--- src/rtl/aes_types_pkg.sv ---
// Shared AES datapath word types.
package aes_types_pkg;
    typedef logic [127:0] ulogic128;
    typedef logic [31:0]  ulogic32;
endpackage

--- src/rtl/aes_block_unloader.sv ---
// AES output unloader: buffers 128-bit result blocks and streams each block
// to the host side as four 32-bit words over a valid/ready handshake.
module aes_block_unloader
    import aes_types_pkg::*;
#(
    parameter int BUF_DEPTH = 2,
    parameter bit MSW_FIRST = 1'b1
) (
    input  logic        clk,
    input  logic        n_rst,
    input  ulogic128    blk_data_in,
    input  logic        blk_valid_in,
    output logic        blk_ready_out,
    output ulogic32     word_data_out,
    output logic        word_valid_out,
    input  logic        word_ready_in,
    output logic        word_last_out,
    output logic [1:0]  word_idx_out,
    output logic        busy_out,
    output logic [15:0] blk_count_out
);

    localparam int PTR_W = (BUF_DEPTH > 1) ? $clog2(BUF_DEPTH) : 1;
    localparam int OCC_W = $clog2(BUF_DEPTH + 1);
    localparam logic [OCC_W-1:0] OCC_FULL = OCC_W'(BUF_DEPTH);
    localparam logic [PTR_W-1:0] PTR_LAST = PTR_W'(BUF_DEPTH - 1);

    typedef enum logic {ST_EMPTY, ST_STREAM} state_t;

    state_t           state_q, state_d;
    ulogic128         buf_q [BUF_DEPTH];
    logic [PTR_W-1:0] head_q, head_d, tail_q, tail_d;
    logic [OCC_W-1:0] occ_q, occ_d;
    logic [1:0]       idx_q, idx_d;
    logic [15:0]      cnt_q, cnt_d;
    logic             ready_q, ready_d;
    logic             acc, xfer, pop;
    ulogic128         head_blk;
    ulogic32          word_sel;

    always_ff @(posedge clk or negedge n_rst) begin
        if (!n_rst) begin
            state_q <= ST_EMPTY;
            head_q  <= '0;
            tail_q  <= '0;
            occ_q   <= '0;
            idx_q   <= '0;
            cnt_q   <= '0;
            ready_q <= 1'b0;
        end else begin
            state_q <= state_d;
            head_q  <= head_d;
            tail_q  <= tail_d;
            occ_q   <= occ_d;
            idx_q   <= idx_d;
            cnt_q   <= cnt_d;
            ready_q <= ready_d;
        end
    end

    // Block storage carries no reset; occupancy alone decides what is live.
    always_ff @(posedge clk) begin
        if (acc) begin
            buf_q[tail_q] <= blk_data_in;
        end
    end

    always_comb begin
        state_d = state_q;
        head_d  = head_q;
        tail_d  = tail_q;
        occ_d   = occ_q;
        idx_d   = idx_q;
        cnt_d   = cnt_q;
        // Accept uses the registered ready, so a pop in the same cycle cannot free a slot early.
        acc     = blk_valid_in & ready_q;
        xfer    = (state_q == ST_STREAM) & word_ready_in;
        pop     = xfer & (idx_q == 2'd3);

        if (xfer) begin
            idx_d = idx_q + 2'd1;
        end
        if (pop) begin
            head_d = (head_q == PTR_LAST) ? '0 : head_q + 1'b1;
            cnt_d  = cnt_q + 16'd1;
        end
        if (acc) begin
            tail_d = (tail_q == PTR_LAST) ? '0 : tail_q + 1'b1;
        end

        case ({acc, pop})
            2'b10:   occ_d = occ_q + 1'b1;
            2'b01:   occ_d = occ_q - 1'b1;
            default: occ_d = occ_q;
        endcase

        ready_d = (occ_d < OCC_FULL);
        state_d = (occ_d != '0) ? ST_STREAM : ST_EMPTY;
    end

    always_comb begin
        head_blk = buf_q[head_q];
        case (idx_q)
            2'd0:    word_sel = MSW_FIRST ? head_blk[127:96] : head_blk[31:0];
            2'd1:    word_sel = MSW_FIRST ? head_blk[95:64]  : head_blk[63:32];
            2'd2:    word_sel = MSW_FIRST ? head_blk[63:32]  : head_blk[95:64];
            default: word_sel = MSW_FIRST ? head_blk[31:0]   : head_blk[127:96];
        endcase
    end

    assign word_valid_out = (state_q == ST_STREAM);
    assign word_data_out  = word_valid_out ? word_sel : '0;
    assign word_idx_out   = idx_q;
    assign word_last_out  = word_valid_out & (idx_q == 2'd3);
    assign blk_ready_out  = ready_q;
    assign busy_out       = (occ_q != '0);
    assign blk_count_out  = cnt_q;

endmodule
--- config.mk ---
export PLATFORM = asap7
export DESIGN_NAME = aes_block_unloader
export DESIGN_NICKNAME = d
export VERILOG_FILES = /design/src/rtl/aes_types_pkg.sv /design/src/rtl/aes_block_unloader.sv
export SDC_FILE = /design/constraint.sdc
export NUM_CORES = 1
export LEC_CHECK = 0
export BUFFER_PORTS_ARGS = -buffer_cell BUFx2_ASAP7_75t_R
export CAP_MARGIN = 10
export CORE_AREA = 2 2 19.3 26.3
export CORNER = TC
export CTS_CLUSTER_SIZE = 8
export DETAILED_ROUTE_END_ITERATION = 8
export DIE_AREA = 0 0 21.3 28.3
export PLACE_DENSITY = 0.72
export SLEW_MARGIN = 5
export SYNTH_ARGS = -nofsm -noshare
export SYNTH_HDL_FRONTEND = slang
export SYNTH_SLANG_ARGS = --single-unit
--- constraint.sdc ---
# times in ps, capacitances in fF
create_clock -name clk -period 910 [get_ports clk]
set_input_delay 273 -clock clk [delete_from_list [all_inputs] [get_ports clk]]
set_output_delay 273 -clock clk [all_outputs]
set_load 0.5 [all_outputs]
==> out/results.tsv, run 1 <==
metric	value	unit
status	finished, violations left	
yosysSeqAreaShare	45.34	%
worstPathMaxFanout	90	
initial_core_util	44.63	%
grt_max_degree	176	
gp_congestion	0.5599	
ys_seq_elements	280	
clock.fmax	1.319	GHz
powerDensity	10610	nW/µm²
drtIter0Drc	333	
drive_gt1_share	26.75	%
synthesis.area	184.7	µm²
cts_tree	built	
wl	4062	µm
setup_violations	0	
tightest_slew	373.8	ps
wl_m2	1608	µm
post_dp_cell_area	197.7	µm²
syn_area_per_cell	0.1259	µm²
cts-resized-gates	0	
num_vias	12500	
clock_sinks	280	
whs	65.46	ps
wl_m4	414	µm
drc	0	
dieArea	602.8	µm²
track_usage	7.920	%
cts_max_path_buffers	3	
fin_crit	758.0	ps
nNetsFinal	1751	
violations	slew limit	
yosys-top-cells-area	DFFHQNx1 40%, AO21x1 15%, NOR2x1 12%, OA211x2 8.1%, DFFASRHQNx1 4.9%	
cts_setup_buffers	0	
mostFrequentLayoutCell	AO21x1	
cp-start-kind	flip-flop	
synth_cell_types	21	
finalMaxSlewViolations	111	
clk_latency	88	ps
grt_pass1_vias	11360	
hold_viol_final	0	
power_leakage	169.8	nW
drt_pass1_iterations	4	
syn_to_final_growth	14.53	%
rsz0062_at_grt	no	
design_area	211.6	µm²
slew_headroom	-16.81	%
cts-buffers-inserted	40	
m3_wirelength	1785	µm
peakVddDrop	0.003161	V
cts_hold_buffers	0	
wl_per_cell	2.252	µm
hp-class	reg -> reg	
cts-root-buf	BUFx8	
ant_nets	0	
syn_inst	1467	
required	637	ps
critical_path_arrival	485	ps
endpoint_kind	primary output	
skew	8.296	ps
antenna_cells	0	
final_cell_mix	317 x AO21x1, 258 x NOR2x1, 256 x DFFHQNx1, 193 x BUFx2, 153 x INVx1	
synth_top_area_share	40.41	%
num_io_pins	186	
place_hpwl	2761	µm
yosys_warnings	1	
rows	89	
port_buffers	185	
die_x	21.30	µm
drv_cap	0	
grt_pass1_wl	6196	µm
clk_pin_slew	10	ps
worst-setup-path-type	reg -> out	
fin_setup_tns	0	ps
vias_per_cell	6.928	
grt-ovfl-total	0	
yosysTopAreaCell	DFFHQNx1	
die_h	28.30	µm
core	413.9	µm²
cts_max_level	2	
min_period_over_period	83.29	%
## path summary, 6_finish.rpt
path                                             start                            end  slack, ps  cells past startpoint
max                                 head_q$_DFFE_PN0P_              word_data_out[24]        152                      6
min reg2reg                     buf_q[0][94]$_DFFE_PP_         buf_q[0][94]$_DFFE_PP_         65                      2
max reg2reg                word_idx_out[0]$_DFFE_PN0P_  blk_count_out[15]$_DFFE_PN0P_        536                      5
max in group asynchronous                        n_rst    word_idx_out[1]$_DFFE_PN0P_        679                      1
min in group asynchronous                        n_rst  blk_count_out[11]$_DFFE_PN0P_        203                      1
min                             buf_q[0][94]$_DFFE_PP_         buf_q[0][94]$_DFFE_PP_         65                      2
## cells by family (layout without fill, tap and decap cells)
family                    Yosys count  in the layout  share of synthesized area (%)
buffers and inverters             262            398                          7.940
AOI/OAI and AO/OA                 452            452                          23.52
other                               1             24                        0.02368
DFF                               280            280                          45.34
xor gates and xnor gates           19             19                          1.657
and+or+nand+nor                   453            453                          21.52
## cells in the mapped netlist
cell type / n
NOR2x1: 258
OR3x1: 41
XNOR2x1: 1
OA211x2: 129
OR5x1: 2
NAND2x1: 101
BUFx3: 2
OR4x1: 4
OA21x2: 2
AND3x1: 5
XNOR2x2: 18
AO21x1: 317
DFFHQNx1: 256
BUFx2: 107
DFFASRHQNx1: 24
OR2x2: 4
INVx1: 153
OAI21x1: 4
AND4x1: 1
AND2x2: 37
TIEHIx1: 1
## registers in the layout, summed over array words and instances (netlist names)
signal	cells
buf_q	256
blk_count_out	16
occ_q	2
word_idx_out	2
blk_ready_out	1
head_q	1
tail_q	1
word_valid_out	1
## critical path, cell delays in order, from the launching register on
cell	delay, ps
DFFASRHQNx1	63
BUFx10	38
BUFx24	61
OA211x2	61
OR3x1	31
OA211x2	36
BUFx2	22
## final cells by class
cell class / instances / area [µm²]
clock buffer: 49 / 13.01
fill: 2129 / 202.4
inverter: 153 / 6.692
multi-input combinational: 924 / 86.27
sequential: 280 / 83.75
tap: 178 / 5.190
tie: 24 / 1.050
timing repair buffer: 196 / 15.62
## layer usage
layer	vias to the layer above	GRT usage [%]	part of all wire [%]
M2	6656	18.25	40
M6	0	0	0
M5	0	3.158	6.2
M1	5064	-	-
M7	-	0	0
M3	616	14.44	44
M4	162	3.147	10
## per-stage QoR
step | total power, mW | util (%) | worst slack (ps) | cells
6_report | 2.246 | 51.11 | 152.0 | 1804
5_1_grt | 2.320 | 51.11 | 165.9 | 1804
4_1_cts | 2.241 | 50.90 | 212.5 | 1802
3_5_place_dp | 1.792 | 47.76 | 307.6 | 1753
3_3_place_gp | 1.783 | 47.76 | 309.8 | 1753
2_1_floorplan | 1.639 | - | 383.6 | 1490
## where the power goes
group	leakage (nW)	switching [mW]	internal [mW]
Sequential	63.1	0.133	0.701
Clock	20.2	0.153	0.295
Combinational	86.5	0.438	0.525
No activity file was read; power rests on OpenSTA's default activity.
==> inputs of run 2 (changes only) <==
- ABC_AREA: unset -> 1
- CORE_AREA: 2 2 19.3 26.3 -> 2 2 19.5 26.6
- DIE_AREA: 0 0 21.3 28.3 -> 0 0 21.5 28.6
- PLACE_DENSITY: 0.72 -> 0.74
- clock period: 910 -> 620 ps (I/O delays scaled with it)
==> run 2 against run 1 <==
  * The run now ends clean
  * Global-route usage is 0.29 points higher
  * Die area up 2.0%
  * Wire length is 5.5% higher
  * Sequential share of layout area down 0.30 points
  * Total power up 43%
  * Synthesized cell count shrank 3.0%
  * Non-clock buffer count is 1 higher
  * Final area is 0.77% higher
  * Count of clock-buffer cells in the layout shrank 1
  * Combinational power grew 37%
==> out/results.tsv, run 2 <==
metric	value	unit	change
peakVddDrop	0.006042	V	+91%
drt_pass1_iterations	4		unchanged
cts-root-buf	BUFx8		
whs_endpoint	blk_count_out[1]$_DFFE_PN0P_		
vias_per_cell	7.027		+1.4%
track_usage	8.209	%	+0.29 points
rsz0062_at_grt	no		
cts_hold_buffers	0		unchanged
powerDensity	15050	nW/µm²	+42%
yosysSeqAreaShare	44.37	%	-0.96 points
min_period_over_period	96.48	%	
synth_fa_ha_area_share	0	%	unchanged
design_area	213.2	µm²	+0.77%
syn_area_per_cell	0.1326	µm²	+5.3%
grt-ovfl-total	0		unchanged
status	completed		
rows	90		+1.1%
seq_area	83.75	µm²	unchanged
place_hpwl	3059	µm	+11%
grt_max_degree	180		+2.3%
multiInputGateArea	90.10	µm²	+4.4%
path_buf_inv	2		-1
drtIter0Drc	234		-30%
nNetsFinal	1716		-2.0%
port_buffers	185		unchanged
whs	66.44	ps	+0.9764 ps
hp-class	reg -> reg		
grt_pass1_vias	11630		+2.4%
synth_comb_area_leader	compound AO/OA/AOI/OAI gates		
synthFlopType	DFFHQNx1		
synthSimpleGateAreaFrac	20.83	%	-0.70 points
wl	4286	µm	+5.5%
cts-resized-gates	0		unchanged
die_x	21.50	µm	+0.94%
ys_seq_elements	280		unchanged
num_io_pins	186		unchanged
largest_reg_flops	256		unchanged
worst-r2r-setup-slack	240	ps	-297 ps
r2r-start	word_valid_out$_DFF_PN0_		
finalMaxSlewViolations	0		-100%
endpoint_kind	primary output		
whs_path_depth	1		-1
skew	8.545	ps	+0.2490 ps
crit_chain	BUFx12f -> NAND2x1 -> OA211x2 -> NOR2x1 -> AOI21x1 -> BUFx2		
critPathSlowestCell	DFFASRHQNx1		
synth_xor_xnor_area_share	1.205	%	-0.45 points
core	423.8	µm²	+2.4%
power_leakage	171.7	nW	+1.1%
dp_slack	122.7	ps	-185.0 ps
ant_nets	0		unchanged
grt_pass1_wl	6403	µm	+3.3%
clock_sinks	280		unchanged
initial_core_util	44.53	%	-0.097 points
tightest_slew	238.7	ps	-135.1 ps
drc	0		unchanged
worstPathMaxFanout	179		+99%
worst-setup-path-type	reg -> out		
antenna_cells	0		unchanged
setup_violations	0		unchanged
cp-start-kind	flip-flop		
cts_max_path_buffers	3		unchanged
syn_inst	1423		-3.0%
post-place-cells	1722		-1.8%
synthTopCellsByCount	341 x NOR2x1, 327 x AO21x1, 256 x DFFHQNx1, 99 x AOI21x1, 87 x INVx1		
cts-buffers-inserted	40		unchanged
synthesis.area	188.7	µm²	+2.2%
drive_gt1_share	21.45	%	-5.3 points
finalWorstSetupSlack	21.80	ps	-130.2 ps
dieArea	614.9	µm²	+2.0%
slew_headroom	25.41	%	+42 points
max_stage_delay	75	ps	+12 ps
fill_cells	2131		+0.094%
yosys-top-cells-area	DFFHQNx1 40%, NOR2x1 16%, AO21x1 15%, AOI21x1 6.1%, DFFASRHQNx1 4.8%		
synthArstFlopShare	8.571	%	unchanged
drv_cap	0		unchanged
synth_top_area_share	39.55	%	-0.86 points
yosysMostFrequentCell	NOR2x1		
gp_congestion	0.6006		+7.3%
final_cell_mix	341 x NOR2x1, 327 x AO21x1, 256 x DFFHQNx1, 192 x BUFx2, 99 x AOI21x1		
rr_worst_depth	7		+2
wl_per_cell	2.421	µm	+7.5%
path_delay_family	buffers and inverters		
num_vias	12440		-0.49%
yosys_warnings	1		unchanged
syn_to_final_growth	12.96	%	
synth_compound_area_share	25.71	%	+2.2 points
clock.fmax	1.672	GHz	
die_h	28.60	µm	+1.1%
stdcell_count	1770		-1.9%
hp-start	blk_count_out[1]$_DFFE_PN0P_		
hold_viol_final	0		unchanged
cts_setup_buffers	0		unchanged
cts_tree	built		
post_dp_cell_area	200.2	µm²	+1.3%
reg2reg_to	blk_count_out[11]$_DFFE_PN0P_		
critical_path_arrival	412	ps	-73 ps
regMostFlops	buf_q		
fin_crit	598.2	ps	
clk_latency	88	ps	about the same
fin_setup_tns	0	ps	unchanged
clk_pin_slew	10	ps	about the same
yosysTopAreaCell	DFFHQNx1		
required	434	ps	-203 ps
mostFrequentLayoutCell	NOR2x1		
cts_max_level	2		unchanged
synth_cell_types	31		+48%
-- run 2: cell types whose count changed in the layout (fill, tap and decap cells not counted), moves of 17 or more --
cell     before  now
OR3x1        41    0
XNOR2x2      18    1
NAND2x1     101   70
NOR2x1      258  341
INVx1       153   86
AOI21x1       0   99
AND2x2       37    8
OA211x2     129   50
-- run 2: through the flow --
stage,total power [mW],utilization (%)
after detailed placement,2.566,47.24
after CTS,3.222,50.29
after floorplan,2.367,-
after global routing,3.321,50.30
final,3.208,50.30
after global placement,2.552,47.24
-- run 2: area by class of cell --
| cell class | instances | share of cell area, % |
|---|---|---|
| repair buffers | 197 | 7.502 |
| well taps | 180 | 2.462 |
| multi-input cells | 949 | 42.26 |
| inverters | 92 | 1.935 |
| flip-flops and latches | 280 | 39.28 |
| tie cells | 24 | 0.4924 |
| clock buffers | 48 | 6.066 |
-- run 2: logic make-up (layout without fill, tap and decap cells) --
| group | count (synthesis) | after routing |
|---|---|---|
| buf+inv | 193 | 337 |
| flops | 280 | 280 |
| xor+xnor | 14 | 14 |
| other cells | 1 | 24 |
| compound gates | 497 | 497 |
| simple gates | 438 | 438 |
-- run 2: worst max path at each step --
stage | startpoint | end | slack, ps | cells past startpoint
final | head_q$_DFFE_PN0P_ | word_data_out[12] | 22 | 6
after global routing | word_idx_out[0]$_DFFE_PN0P_ | word_data_out[12] | 11 | 7
after CTS | word_idx_out[0]$_DFFE_PN0P_ | word_data_out[0] | 26 | 7
after detailed placement | word_idx_out[0]$_DFFE_PN0P_ | word_data_out[0] | 123 | 7
after global placement | word_idx_out[0]$_DFFE_PN0P_ | word_data_out[0] | 126 | 7
after floorplan | word_idx_out[0]$_DFFE_PN0P_ | word_data_out[26] | 213 | 6
-- run 2: metal layers --
| metal | routed length (µm) | vias up | GRT usage (%) |
|---|---|---|---|
| M7 | 0 | - | 0 |
| M1 | - | 4940 | - |
| M2 | 1421 | 6716 | 15.69 |
| M4 | 465 | 162 | 3.722 |
| M5 | 329 | 4 | 4.113 |
| M3 | 2069 | 615 | 16.69 |
| M6 | 0 | 0 | 0 |
-- run 2: where the power goes --
| group | switching [mW] | internal, mW | total (mW) |
|---|---|---|---|
| registers | 0.209 | 1.03 | 1.23 |
| logic | 0.667 | 0.653 | 1.32 |
| clock network | 0.222 | 0.431 | 0.653 |
| total | 1.10 | 2.11 | 3.21 |
==> inputs of run 3 (changes only) <==
- CELL_PAD_IN_SITES_DETAIL_PLACEMENT: unset -> 1
- CELL_PAD_IN_SITES_GLOBAL_PLACEMENT: unset -> 1
- CORE_AREA: 2 2 19.5 26.6 -> 2 2 20.1 27.4
- DIE_AREA: 0 0 21.5 28.6 -> 0 0 22.1 29.4
- PLACE_DENSITY: 0.74 -> 0.83
==> run 3 against run 2 <==
  * Cell count increased by 1.1%
  * Via count decreased by 0.15%
  * Die area increased by 5.7%
  * Count of clock-buffer cells in the layout unchanged
  * Critical path type unchanged
  * Largest cell class unchanged
==> out/results.tsv, run 3 (synthesized netlist as in run 2, its figures left out) <==
metric	value	unit	change
worst-r2r-setup-slack	258	ps	+18 ps
hold_viol_final	0		unchanged
multiInputGateArea	90.10	µm²	unchanged
post_dp_cell_area	200.4	µm²	about the same
track_usage	8.437	%	+0.23 points
drv_cap	0		unchanged
antenna_cells	0		unchanged
busiest_layer	M3		
post-place-cells	1734		+0.70%
stdcell_count	1789		+1.1%
drt_pass1_iterations	4		unchanged
wl_per_cell	2.625	µm	+8.4%
clk_latency	91	ps	+3 ps
clk_pin_slew	10	ps	about the same
initial_core_util	41.67	%	-2.9 points
place_hpwl	3329	µm	+8.8%
cts-buffers-inserted	40		unchanged
die_x	22.10	µm	+2.8%
clock.fmax	1.709	GHz	+2.2%
seq_area	83.75	µm²	unchanged
gr-usage-m2	15.42	%	-0.27 points
grt_pass1_vias	12580		+8.2%
peakVddDrop	0.004066	V	-33%
grt_pass1_wl	6890	µm	+7.6%
worst-setup-path-type	reg -> out		
vias_per_cell	6.941		-1.2%
core	452.9	µm²	+6.9%
cts_max_path_buffers	3		unchanged
cts_max_level	2		unchanged
largest_reg_flops	256		unchanged
fin_setup_tns	0	ps	unchanged
syn_to_final_growth	14.21	%	
clock_sinks	280		unchanged
nNetsFinal	1729		+0.76%
use_m3	17.39	%	+0.70 points
whs_path_depth	1		unchanged
ant_nets	0		unchanged
cts_tree	built		
num_vias	12420		-0.15%
hp-class	reg -> reg		
wl	4697	µm	+9.6%
powerDensity	15220	nW/µm²	+1.1%
skew	8.384	ps	-0.1610 ps
die_h	29.40	µm	+2.8%
port_buffers	185		unchanged
fill_cells	2849		+34%
use_m4	3.924	%	+0.20 points
slew_headroom	36.36	%	+11 points
power_leakage	174.6	nW	+1.7%
pwr-share-seq	37.9	%	-0.6 points
whs	67.50	ps	+1.068 ps
wl_m4	478	µm	+2.8%
rows	93		+3.3%
gp_congestion	0.5750		-4.3%
cts_hold_buffers	0		unchanged
grt_max_degree	180		unchanged
regMostFlops	buf_q		
final_cell_mix	341 x NOR2x1, 327 x AO21x1, 256 x DFFHQNx1, 192 x BUFx2, 99 x AOI21x1		
dieArea	649.7	µm²	+5.7%
worstPathMaxFanout	97		-46%
switchingPower	1.135	mW	+3.4%
critical_path_arrival	399	ps	-13 ps
tightest_slew	203.6	ps	-35.04 ps
internal_power	2.145	mW	+1.6%
setup_violations	0		unchanged
m3_wirelength	2289	µm	+11%
power_frac_clock	20.1	%	-0.3 points
grt-ovfl-total	0		unchanged
drc	0		unchanged
cts-root-buf	BUFx8		
min_period_over_period	94.37	%	-2.1 points
finalWorstSetupSlack	34.88	ps	+13.08 ps
switching_share	34.61	%	+0.39 points
p_comb_share	42.1	%	+1.0 points
fin_crit	585.1	ps	-13.08 ps
dp_slack	127.3	ps	+4.642 ps
finalMaxSlewViolations	0		unchanged
status	completed		
rsz0062_at_grt	no		
drive_gt1_share	22.08	%	+0.64 points
cp-start-kind	flip-flop		
required	434	ps	about the same
wl_m2	1534	µm	+8.0%
drtIter0Drc	259		+11%
endpoint_kind	primary output		
mostFrequentLayoutCell	NOR2x1		
design_area	215.6	µm²	+1.1%
rr_worst_depth	6		-1
num_io_pins	186		unchanged
## run 3: cell types whose count changed in the layout (fill, tap and decap cells not counted)
cell and change:
BUFx6f +3, BUFx3 +6, BUFx12f -1, BUFx10 +1, BUFx16f +4
## run 3: worst max-delay path: stages (launching register included)
cell         delay [ps]
DFFASRHQNx1          64
BUFx10               37
BUFx24               40
BUFx16f              44
AO21x1               26
AOI21x1              18
NOR2x1               20
AOI21x1              15
BUFx2                21
## run 3: what timing repair did
| action | in CTS | in global routing |
|---|---|---|
| gates resized for setup | 0 | 0 |
| setup endpoints to repair | 0 | 15 |
| setup buffers | 0 | 1 |
## run 3: worst paths after layout
path,from,to
setup / recovery,head_q$_DFFE_PN0P_,word_data_out[15]
hold reg to reg,blk_count_out[1]$_DFFE_PN0P_,blk_count_out[1]$_DFFE_PN0P_
setup reg to reg,word_valid_out$_DFF_PN0_,blk_count_out[11]$_DFFE_PN0P_
min in group asynchronous,n_rst,blk_count_out[8]$_DFFE_PN0P_
hold / removal,blk_count_out[1]$_DFFE_PN0P_,blk_count_out[1]$_DFFE_PN0P_
max in group asynchronous,n_rst,blk_ready_out$_DFF_PN0_
## run 3: power by group through the flow
stage / Combinational, mW / Clock [mW] / Sequential, mW
2_1_floorplan: 1.14 / 0 / 1.22
3_3_place_gp: 1.32 / 0 / 1.25
3_5_place_dp: 1.34 / 0 / 1.25
4_1_cts: 1.35 / 0.664 / 1.24
5_1_grt: 1.45 / 0.682 / 1.26
6_report: 1.38 / 0.659 / 1.24
## run 3: layout make-up
type                    instances  share of cell area, %
multi-input cells             949                  41.80
flip-flops and latches        280                  38.85
repair buffers                210                  8.434
clock buffers                  48                  5.999
well taps                     186                  2.516
inverters                      92                  1.914
tie cells                      24                 0.4870
## run 3: per-stage QoR
step / total power, mW / utilization, %
finish: 3.280 / 47.60
global route: 3.394 / 47.60
CTS: 3.253 / 47.10
detailed placement: 2.592 / 44.25
global placement: 2.562 / 44.25
floorplan: 2.367 / -
## run 3: layer usage
metal  part of all wire (%)  vias up
M7                        0        -
M6                        0        0
M5                      8.4        0
M4                       10      156
M3                       49      528
M2                       33     6767
M1                        -     4967
